===== config.mk =====
export PLATFORM = ihp-sg13g2
export DESIGN_NAME = crc_code_serial_lfsr
export DESIGN_NICKNAME = d
export VERILOG_FILES = /design/src/rtl/crc_code_pkg.sv /design/src/rtl/crc_code_serial_lfsr.sv
export SDC_FILE = /design/constraint.sdc
export NUM_CORES = 1
export LEC_CHECK = 0
export BUFFER_PORTS_ARGS = -buffer_cell sg13g2_buf_4
export CORE_AREA = 24 24 87 90
export DETAILED_ROUTE_END_ITERATION = 8
export DIE_AREA = 0 0 111 114
export GPL_TIMING_DRIVEN = 0
export HOLD_SLACK_MARGIN = 0.05
export MAX_ROUTING_LAYER = Metal4
export SKIP_LAST_GASP = 1
export SYNTH_ARGS = -nofsm -noshare
export SYNTH_HDL_FRONTEND = slang
export SYNTH_SLANG_ARGS = --single-unit

===== constraint.sdc =====
create_clock -name clk -period 1.3 [get_ports clk]
set_input_delay 0 -clock clk [delete_from_list [all_inputs] [get_ports clk]]
set_output_delay 0 -clock clk [all_outputs]
set_load 0.05 [all_outputs]

===== src/rtl/crc_code_pkg.sv =====
// rtl/crc_code_pkg.sv - shared constants, FSM states and CRC-4 helpers for the CRC code read path
package crc_code_pkg;

  localparam int DATA_W = 8;
  localparam int CRC_W  = 4;
  localparam int ADDR_W = 4;
  localparam int WORD_W = DATA_W + CRC_W;
  localparam logic [CRC_W-1:0] CRC_POLY = 4'b0011;

  typedef enum logic [2:0] {
    ST_IDLE,
    ST_ADDR,
    ST_FETCH,
    ST_CAPTURE,
    ST_CHECK,
    ST_REPORT
  } state_e;

  typedef struct packed {
    logic       valid;
    logic [3:0] pos;
  } fix_t;

  function automatic logic [CRC_W-1:0] crc_step(input logic [CRC_W-1:0] r,
                                                input logic             d,
                                                input logic [CRC_W-1:0] poly);
    logic fb;
    fb = r[CRC_W-1] ^ d;
    return {r[CRC_W-2:0], 1'b0} ^ (fb ? poly : '0);
  endfunction

  // Syndrome of a single flipped bit i is x^i mod g(x); weights 1001/1101/1111 never occur.
  function automatic fix_t syndrome_to_pos(input logic [CRC_W-1:0] s);
    fix_t f;
    f.valid = 1'b1;
    case (s)
      4'b0001: f.pos = 4'd0;
      4'b0010: f.pos = 4'd1;
      4'b0100: f.pos = 4'd2;
      4'b1000: f.pos = 4'd3;
      4'b0011: f.pos = 4'd4;
      4'b0110: f.pos = 4'd5;
      4'b1100: f.pos = 4'd6;
      4'b1011: f.pos = 4'd7;
      4'b0101: f.pos = 4'd8;
      4'b1010: f.pos = 4'd9;
      4'b0111: f.pos = 4'd10;
      4'b1110: f.pos = 4'd11;
      default: begin
        f.valid = 1'b0;
        f.pos   = 4'd0;
      end
    endcase
    return f;
  endfunction

endpackage


===== src/rtl/crc_code_serial_lfsr.sv =====
// rtl/crc_code_serial_lfsr.sv - bit-serial CRC-4 LFSR shared by the read checker and write encoder
module crc_code_serial_lfsr
  import crc_code_pkg::*;
#(
  parameter logic [CRC_W-1:0] POLY = CRC_POLY
) (
  input  logic             clk,
  input  logic             rst,
  input  logic             clear,
  input  logic             shift_en,
  input  logic             bit_in,
  output logic [CRC_W-1:0] crc_out
);

  logic [CRC_W-1:0] r_q;

  always_ff @(posedge clk) begin
    if (rst || clear) begin
      r_q <= '0;
    end else if (shift_en) begin
      r_q <= crc_step(r_q, bit_in, POLY);
    end
  end

  assign crc_out = r_q;

endmodule


==> run summary, run 1 <==
Avg Synthesized Cell Area -> 19.10 um2
Nets -> 40
Worst Max-Slew Pin Slew -> 174.2 ps
Hold WC Path Type -> in2reg
Crit path arrival time -> 710 ps
Pint -> 0.2280 mW
Logic pwr share -> 9.5%
DR WL Metal4 -> 3 um
Rows -> 16
GRT Total Usage -> 1.447%
vias -> 162
Synth area leaders -> dfrbpq_1 (54%), and2_1 (7.5%), nand3b_1 (7.0%)
TritonCTS buffer count -> 3
CTS Hold Buffers Added -> 0
Metal3 WL post-DR -> 397 um
Layout area overhead -> 45.50%
clk buf depth -> 2
hold slack -> 97.51 ps
Vias/cell -> 4.909
Static Leak -> 205.0 nW
crit path kind -> reg2reg
Final Skew -> 3.198 ps
worst-skew pair later-pin latency -> 140 ps
RSZ-0062 raised after global routing -> false
total gr overflow -> 0
fill cell total of the finished layout -> 294
First DRT Iteration DRCs -> 4
total wire length -> 787 um
GP Congestion -> 0.5754
Startpoint Class -> register
status -> complete, no violations
final hold vios -> 0
NetSw -> 0.04417 mW
H-Tree Depth -> 1
DR WL/cell -> 23.85 um
Seq cells post-synth -> 4
Max IR drop VDD -> 1892 uV
n_taps -> 0
share of layout cells above drive strength 1 -> 36.36%
pwr dens -> 515.9 nW/um2
YS warnings -> 1
worst hold stages -> 3
Yosys cell types -> 12
fin. max-slew vios -> 0
I/O pins -> 9
Post-Synthesis Cells -> 19
register area share after synthesis -> 54.00%
Period minus WS final -> 699.1 ps
total power -> 0.2724 mW
Die Ht -> 114 um
Yosys top cell by area -> dfrbpq_1
Worst setup EP type -> register
dpl cells -> 30
wl on Metal2 -> 386 um
relative slew slack -> 93.05%
post-CTS setup buffer count -> 0
Worst Path Max Fanout -> 3
clock net sink count -> 4
fin crit share -> 53.77%
Switching Share -> 16.22%
# port buffers -> 8
Yosys top cell area share -> 54.00%
clk root buf -> buf_2
number of global-route vias before repair -> 195
Sequential Power Share -> 62.9%
DRC viols -> 0
drt pass-1 iters -> 4
initial antenna violation count -> 0
largest net degree at the start of global routing -> 8
die area -> 12,650 um2
# resized after CTS -> 0
area of the core -> 3803 um2
Worst EP required -> 1310 ps
Final setup viols -> 0
chip width -> 111 um
fin cells -> 33
post-route cell area -> 528.0 um2
Initial Util -> 9.542%
max cap viols -> 0
pins over their fanout limit -> 0
Clock transition at path regs -> 30 ps
CTS tree -> done
setup TNS -> 0 ps
Fmax -> 1.430 GHz
first-pass GRT wire length -> 1260 um
Largest register FFs -> 4
final antenna-violating net count -> 0
clock network power share -> 27.6%
Cell Area, Synth -> 362.9 um2
ANT cells -> 0
Reg2Reg Depth -> 3
Post-DP Area -> 500.8 um2
-- worst paths after layout --
| kind | startpoint | endpoint | slack, ps |
|---|---|---|---|
| worst max-delay path | crc_out[3] | crc_out[1] | 600 |
| worst min-delay path | clear | crc_out[1] | 100 |
| worst max register to register | crc_out[3] | crc_out[1] | 600 |
| worst min register to register | crc_out[1] | crc_out[1] | 350 |
-- per-stage QoR --
stage	utilization [%]	setup slack (ps)
after floorplan	-	486.9
after global placement	13.17	613.7
after detailed placement	13.17	612.2
after CTS	13.88	594.1
after global routing	13.88	536.4
final	13.88	600.9
-- routing by layer --
layer / up-vias / share of wire, % / track usage [%]
Metal3: 2 / 50 / 2.046
Metal2: 67 / 49 / 2.083
Metal5: - / 0 / -
Metal4: 0 / 0.38 / 0
Metal1: 93 / - / -
-- critical path, stage by stage, from the launching register on --
cell and delay [ps]:
dfrbpq_1 190, xnor2_1 140, nor4_1 140, nand3b_1 100
-- cell usage after synthesis --
library cell and instances:
a21oi_1 1, and2_1 3, dfrbpq_1 4, mux2_1 1, mux2_2 1, nand2b_1 1, nand3b_1 2, nand4_1 1
nor2_1 2, nor4_1 1, tiehi 1, xnor2_1 1
-- power groups by stage --
stage	Combinational [mW]	Clock, mW	Sequential (mW)
final	0.0259	0.0751	0.171
after global routing	0.0281	0.0827	0.172
after CTS	0.0261	0.0775	0.171
after detailed placement	0.0261	0	0.173
after floorplan	0.00854	0	0.177
after global placement	0.0255	0	0.173
-- logic make-up after synthesis --
logic type,Yosys count,synth area share [%]
simple gates,10,27.00
flops,4,54.00
mux,2,10.50
compound gates,1,2.500
xor+xnor,1,4.000
other cells,1,2.000
-- layout by cell type, fill, tap and decap left out --
master / instances
nand4_1: 1
buf_2: 3
nor2_1: 2
xnor2_1: 1
nand2b_1: 1
a21oi_1: 1
nand3b_1: 2
and2_1: 3
dfrbpq_1: 4
mux2_2: 1
mux2_1: 1
buf_4: 8
tiehi: 4
nor4_1: 1
-- layout make-up --
cell class	count	area, um2	area share, %
Sequential cell	4	196.0	37.11
Multi-Input combinational cell	14	159.7	30.24
Timing Repair Buffer	8	116.1	21.99
Tie cell	4	29.03	5.498
Clock buffer	3	27.22	5.155
Power figures use the tool's default switching activity.
==> run 2, diff against run 1 <==
--- a/config.mk
+++ b/config.mk
@@ -5,6 +5,7 @@
 export SDC_FILE = /design/constraint.sdc
 export NUM_CORES = 1
 export LEC_CHECK = 0
+export ABC_AREA = 1
 export BUFFER_PORTS_ARGS = -buffer_cell sg13g2_buf_4
 export CORE_AREA = 24 24 87 90
 export DETAILED_ROUTE_END_ITERATION = 8
==> constraint.sdc (replaced) <==
create_clock -name clk -period 0.8 [get_ports clk]
set_input_delay 0 -clock clk [delete_from_list [all_inputs] [get_ports clk]]
set_output_delay 0 -clock clk [all_outputs]
set_load 0.05 [all_outputs]
==> run 2 against run 1 <==
Net effect:
- total power increased by 75%
- via count is 15% higher
- count of clock-buffer cells in the layout is the same
- non-clock buffer count grew 1
- largest cell class unchanged
- combinational power grew 140%
- synthesized cell count grew 37%
- register-to-register slack got worse by 430 ps
- area after synthesis up 6.5%
- setup slack got worse by 520 ps
- utilization is 1.0 points higher
==> run summary, run 2 <==
status -> complete, no violations (unchanged)
largest net degree at the start of global routing -> 9 (was 8)
pwr dens -> 838.3 nW/um2 (was 515.9 nW/um2)
share of layout cells above drive strength 1 -> 34.15% (was 36.36%)
Initial Util -> 10.16% (was 9.542%)
Yosys cell types -> 13 (was 12)
pins over their fanout limit -> 0 (unchanged)
total gr overflow -> 0 (unchanged)
Worst setup EP type -> register (unchanged)
Worst Path Max Fanout -> 8 (was 3)
Max IR drop VDD -> 3042 uV (was 1892 uV)
initial antenna violation count -> 0 (unchanged)
fin cells -> 41 (was 33)
clk buf depth -> 2 (unchanged)
TritonCTS buffer count -> 3 (unchanged)
drt pass-1 iters -> 4 (unchanged)
Clock transition at path regs -> 30 ps (about the same)
GP Congestion -> 0.6006 (was 0.5754)
worst-skew pair later-pin latency -> 140 ps (about the same)
ANT cells -> 0 (unchanged)
most instantiated cells after synthesis -> dfrbpq_1 (4), inv_1 (4), nand2_1 (4) (was dfrbpq_1 (4), and2_1 (3), nand3b_1 (2), nor2_1 (2))
register area share after synthesis -> 50.70% (was 54.00%)
Seq cells post-synth -> 4 (unchanged)
fin. max-slew vios -> 0 (unchanged)
final antenna-violating net count -> 0 (unchanged)
Metal4 global-route usage -> 0% (unchanged)
final hold vios -> 0 (unchanged)
Yosys top cell by area -> dfrbpq_1 (unchanged)
Worst Max-Slew Pin Slew -> 144.4 ps (was 174.2 ps)
vias -> 187 (was 162)
chip width -> 111 um (unchanged)
Final setup viols -> 0 (unchanged)
post-CTS setup buffer count -> 0 (unchanged)
layer with the highest usage -> Metal3 (was Metal2)
First DRT Iteration DRCs -> 5 (was 4)
Cell Area, Synth -> 386.5 um2 (was 362.9 um2)
Die Ht -> 114 um (unchanged)
Startpoint Class -> input port (was register)
commonest non-fill, non-tap cell in the layout -> buf_4 (unchanged)
detailed placement HPWL -> 690.2 um
Nets -> 48 (was 40)
crit path kind -> in2reg (was reg2reg)
Synth area leaders -> dfrbpq_1 (51%), nand2_1 (7.5%), a21oi_1 (7.0%) (was dfrbpq_1 (54%), and2_1 (7.5%), nand3b_1 (7.0%))
CTS tree -> done (unchanged)
setup TNS -> 0 ps (unchanged)
Yosys top cell area share -> 50.70% (was 54.00%)
area of the core -> 3803 um2 (unchanged)
Hold WC Path Type -> in2reg (unchanged)
Period minus WS final -> 714.5 ps
fin crit share -> 89.31%
Static Leak -> 203.1 nW (was 205.0 nW)
Fmax -> 1.400 GHz
top_reg_cell synth -> dfrbpq_1 (unchanged)
number of global-route vias before repair -> 200 (was 195)
Metal2 GRT Util -> 2.160% (was 2.083%)
# port buffers -> 8 (unchanged)
DR WL/cell -> 20.12 um (was 23.85 um)
Final Skew -> 2.191 ps (was 3.198 ps)
most frequent cells in the layout -> buf_4 (8), inv_1 (4), nand2_1 (4), dfrbpq_1 (4), tiehi (4) (was buf_4 (8), dfrbpq_1 (4), tiehi (4), and2_1 (3), buf_2 (3))
total wire length -> 825 um (was 787 um)
max cap viols -> 0 (unchanged)
Avg Synthesized Cell Area -> 14.86 um2 (was 19.10 um2)
dpl cells -> 37 (was 30)
relative slew slack -> 94.24% (was 93.05%)
clk root buf -> buf_2 (unchanged)
Largest register FFs -> 4 (unchanged)
Worst EP required -> 820 ps (was 1310 ps)
Vias/cell -> 4.561 (was 4.909)
Layout area overhead -> 46.95% (was 45.50%)
clock net sink count -> 4 (unchanged)
RSZ-0062 raised after global routing -> false (unchanged)
GR Util Metal3 -> 2.273% (was 2.046%)
# resized after CTS -> 0 (unchanged)
fill cell total of the finished layout -> 293 (was 294)
Rows -> 16 (unchanged)
die area -> 12,650 um2 (unchanged)
Crit path arrival time -> 730 ps (was 710 ps)
I/O pins -> 9 (unchanged)
first-pass GRT wire length -> 1310 um (was 1260 um)
YS warnings -> 1 (unchanged)
Post-Synthesis Cells -> 26 (was 19)
H-Tree Depth -> 1 (unchanged)
GRT Total Usage -> 1.562% (was 1.447%)
DRC viols -> 0 (unchanged)
n_taps -> 0 (unchanged)
[run 2: worst max-delay path: stages]
cell,delay [ps]
dlygate4sd3_1,350
buf_4,100
inv_8,30
a21oi_2,70
nand2_2,60
nand2_1,30
nor2b_1,90
[run 2: what timing repair did]
item | 4_1_cts | 5_1_grt
endpoints found under the hold margin | 2 | 0
endpoints found under the setup margin | 0 | 0
hold buffers | 1 | 0
[run 2: final timing paths]
path                endpoint  slack (ps)  startpoint  cells past startpoint
hold reg to reg   crc_out[2]         310  crc_out[2]                      2
setup / recovery  crc_out[1]          90    shift_en                      7
hold / removal    crc_out[0]          80       clear                      4
setup reg to reg  crc_out[1]         170  crc_out[3]                      5
[run 2: cell type report]
class                      instances  area (um2)  share of cell area, %
clock buffer                       3       27.22                  4.792
inverter                           5       39.92                  7.029
multi-input combinational         16       143.3                  25.24
sequential                         4       196.0                  34.50
tie                                4       29.03                  5.112
timing repair buffer               9       132.5                  23.32
[run 2: kinds of logic after synthesis]
group / Yosys count / synth area share, %
AOI/OAI and AO/OA: 7 / 17.84
other: 1 / 1.878
DFF: 4 / 50.70
buffers and inverters: 5 / 10.33
and+or+nand+nor: 9 / 19.25
[run 2: metal layers]
metal,vias up,wire [um]
Metal5,-,0
Metal4,0,2
Metal3,2,463
Metal2,75,359
Metal1,110,-
[run 2: per-stage QoR]
| step | instance area, um2 | setup slack, ps | utilization [%] | total power [mW] | hold WS (ps) |
|---|---|---|---|---|---|
| 6_report | 567.9 | 85.48 | 14.93 | 0.4761 | 76.12 |
| 2_1_floorplan | 408.2 | 49.94 | - | 0.3192 | 104.7 |
| 4_1_cts | 567.9 | 81.11 | 14.93 | 0.4807 | 80.71 |
| 3_5_place_dp | 524.4 | 188.9 | 13.79 | 0.3456 | 192.5 |
| 3_3_place_gp | 524.4 | 185.9 | 13.79 | 0.3452 | 188.9 |
| 5_1_grt | 567.9 | 43.43 | 14.93 | 0.4956 | 95.05 |
[run 2: report_power, final]
group / internal, mW / switching (mW)
Sequential: 0.280 / 0.00399
Combinational: 0.0285 / 0.0330
Clock: 0.0733 / 0.0575
==> run 3, diff against run 2 <==
--- a/config.mk
+++ b/config.mk
@@ -12,7 +12,6 @@
 export DIE_AREA = 0 0 111 114
 export GPL_TIMING_DRIVEN = 0
 export HOLD_SLACK_MARGIN = 0.05
-export MAX_ROUTING_LAYER = Metal4
 export SKIP_LAST_GASP = 1
 export SYNTH_ARGS = -nofsm -noshare
 export SYNTH_HDL_FRONTEND = slang
==> constraint.sdc (replaced) <==
create_clock -name clk -period 0.9 [get_ports clk]
set_input_delay 0 -clock clk [delete_from_list [all_inputs] [get_ports clk]]
set_output_delay 0 -clock clk [all_outputs]
set_load 0.05 [all_outputs]
==> run 3 against run 2 <==
Net effect:
- global-route usage is 0.44 points lower
- sequential share of layout area stayed put
- cell area stayed put
- total power is 11% lower
- clock skew is 1.2 ps lower
- cell count stayed put
- first-iteration DRC count is 20% higher
- clock power is 12% lower
- sequential power is 11% lower
- count of clock-buffer cells in the layout stayed put
- largest cell class unchanged
==> run summary, run 3 (synthesis gave the netlist of run 2 again) <==
worst-skew pair later-pin latency -> 140 ps (about the same)
Critical Path Slowest Stage Cell -> dlygate4sd3_1 (unchanged)
final antenna-violating net count -> 0 (unchanged)
dpl ws -> 288.9 ps (was 188.9 ps)
TritonCTS buffer count -> 3 (unchanged)
Hold WC Path Type -> in2reg (unchanged)
Metal3 WL post-DR -> 467 um (was 463 um)
largest net degree at the start of global routing -> 9 (unchanged)
relative slew slack -> 94.22% (was 94.24%)
Layout area overhead -> 46.95% (unchanged)
Reg2Reg Depth -> 5 (unchanged)
Initial Util -> 10.16% (unchanged)
GP Congestion -> 0.4862 (was 0.6006)
Multi-input gate area -> 143.3 um2 (unchanged)
pwr dens -> 743.1 nW/um2 (was 838.3 nW/um2)
Hold Path Sink -> crc_out[0] (unchanged)
Worst Max-Slew Pin Slew -> 144.9 ps (was 144.4 ps)
DR WL Metal4 -> 2 um (unchanged)
R2R Path Start -> crc_out[3] (unchanged)
fin crit share -> 79.81%
Metal2 GRT Util -> 2.160% (unchanged)
Vias/cell -> 4.610 (was 4.561)
Startpoint Class -> input port (unchanged)
RSZ-0062 raised after global routing -> false (unchanged)
Max IR drop VDD -> 2705 uV (was 3042 uV)
Worst Path Max Fanout -> 8 (unchanged)
dpl cells -> 37 (unchanged)
Worst setup EP type -> register (unchanged)
Fmax -> 1.392 GHz
Hold Path Origin -> clear (unchanged)
Metal4 global-route usage -> 0% (unchanged)
CP Launch Point -> shift_en (unchanged)
number of global-route vias before repair -> 200 (unchanged)
register area -> 196.0 um2 (unchanged)
I/O pins -> 9 (unchanged)
total gr overflow -> 0 (unchanged)
Period minus WS final -> 718.3 ps
CTS tree -> done (unchanged)
most frequent cells in the layout -> buf_4 (8), inv_1 (4), nand2_1 (4), dfrbpq_1 (4), tiehi (4) (unchanged)
Die Ht -> 114 um (unchanged)
R2R Setup Slk -> 260 ps (was 170 ps)
Static Leak -> 203.1 nW (unchanged)
fill cell total of the finished layout -> 293 (unchanged)
Clock transition at path regs -> 30 ps (about the same)
chip width -> 111 um (unchanged)
DR WL/cell -> 20.41 um (was 20.12 um)
Crit path max-delay family -> buffers and inverters (unchanged)
final hold vios -> 0 (unchanged)
detailed placement HPWL -> 690.2 um (unchanged)
H-Tree Depth -> 1 (unchanged)
share of layout cells above drive strength 1 -> 34.15% (unchanged)
drt pass-1 iters -> 3 (was 4)
clk root buf -> buf_2 (unchanged)
area of the core -> 3803 um2 (unchanged)
# port buffers -> 8 (unchanged)
Nets -> 48 (unchanged)
fin. max-slew vios -> 0 (unchanged)
worst path cell trace -> dlygate4sd3_1, buf_4, inv_8, a21oi_2, nand2_2, nand2_1, nor2b_1 (unchanged)
FF-to-FF End -> crc_out[1] (unchanged)
Worst Path Buf+Inv -> 3 (unchanged)
total power -> 0.4220 mW (was 0.4761 mW)
commonest non-fill, non-tap cell in the layout -> buf_4 (unchanged)
Crit path arrival time -> 740 ps (was 730 ps)
first-pass GRT wire length -> 1303 um (was 1310 um)
Util after Layout -> 14.93% (unchanged)
initial antenna violation count -> 0 (unchanged)
fin cells -> 41 (unchanged)
status -> complete, no violations (unchanged)
Worst EP required -> 920 ps (was 820 ps)
ANT cells -> 0 (unchanged)
Final Skew -> 1.004 ps (was 2.191 ps)
layer with the highest usage -> Metal3 (unchanged)
die area -> 12,650 um2 (unchanged)
GR Util Metal3 -> 2.273% (unchanged)
clock net sink count -> 4 (unchanged)
total wire length -> 837 um (was 825 um)
n_taps -> 0 (unchanged)
crit path kind -> in2reg (unchanged)
First DRT Iteration DRCs -> 6 (was 5)
wl on Metal2 -> 367 um (was 359 um)
Rows -> 16 (unchanged)
CP max stage delay -> 350 ps (about the same)
setup TNS -> 0 ps (unchanged)
worst setup margin -> 181.7 ps (was 85.48 ps)
max cap viols -> 0 (unchanged)
Final setup viols -> 0 (unchanged)
Largest register FFs -> 4 (unchanged)
worst hold stages -> 4 (unchanged)
pins over their fanout limit -> 0 (unchanged)
clk buf depth -> 2 (unchanged)
GRT Total Usage -> 1.118% (was 1.562%)
DRC viols -> 0 (unchanged)
vias -> 189 (was 187)
run 3: area by class of cell:
class	instances	share of cell area, %
flip-flops and latches	4	34.50
multi-input cells	16	25.24
repair buffers	9	23.32
inverters	5	7.029
tie cells	4	5.112
clock buffers	3	4.792
run 3: worst max path at each step:
stage,endpoint,slack [ps],cells after the start
2_1_floorplan,crc_out[1],150,5
5_1_grt,crc_out[1],140,7
3_5_place_dp,crc_out[1],290,5
3_3_place_gp,crc_out[1],290,5
4_1_cts,crc_out[1],180,7
6_report,crc_out[1],180,7
run 3: tightest hold or removal path, cell delays in order:
cell and delay (ps):
buf_4 60, nor2_1 60, inv_1 40, a21oi_1 30
run 3: per-stage QoR:
stage / hold slack (ps) / instance area, um2
after floorplan: 104.7 / 408.2
after global placement: 188.9 / 524.4
after detailed placement: 192.5 / 524.4
after CTS: 80.71 / 567.9
after global routing: 95.04 / 567.9
final: 79.57 / 567.9
run 3: power breakdown:
part | switching, mW | internal (mW)
clock | 0.0497 | 0.0651
sequential | 0.00358 | 0.249
combinational | 0.0295 | 0.0253
total | 0.0828 | 0.339
run 3: metal layers:
metal / share of wire (%) / vias up
Metal3: 56 / 2
Metal4: 0.24 / 0
Metal5: 0 / -
Metal1: - / 110
Metal2: 44 / 77
run 3: repair_timing:
action | 4_1_cts | 5_1_grt
hold endpoints to repair | 2 | 0
gates resized for setup | 0 | 0
hold buffers | 1 | 0
setup buffers | 0 | 0
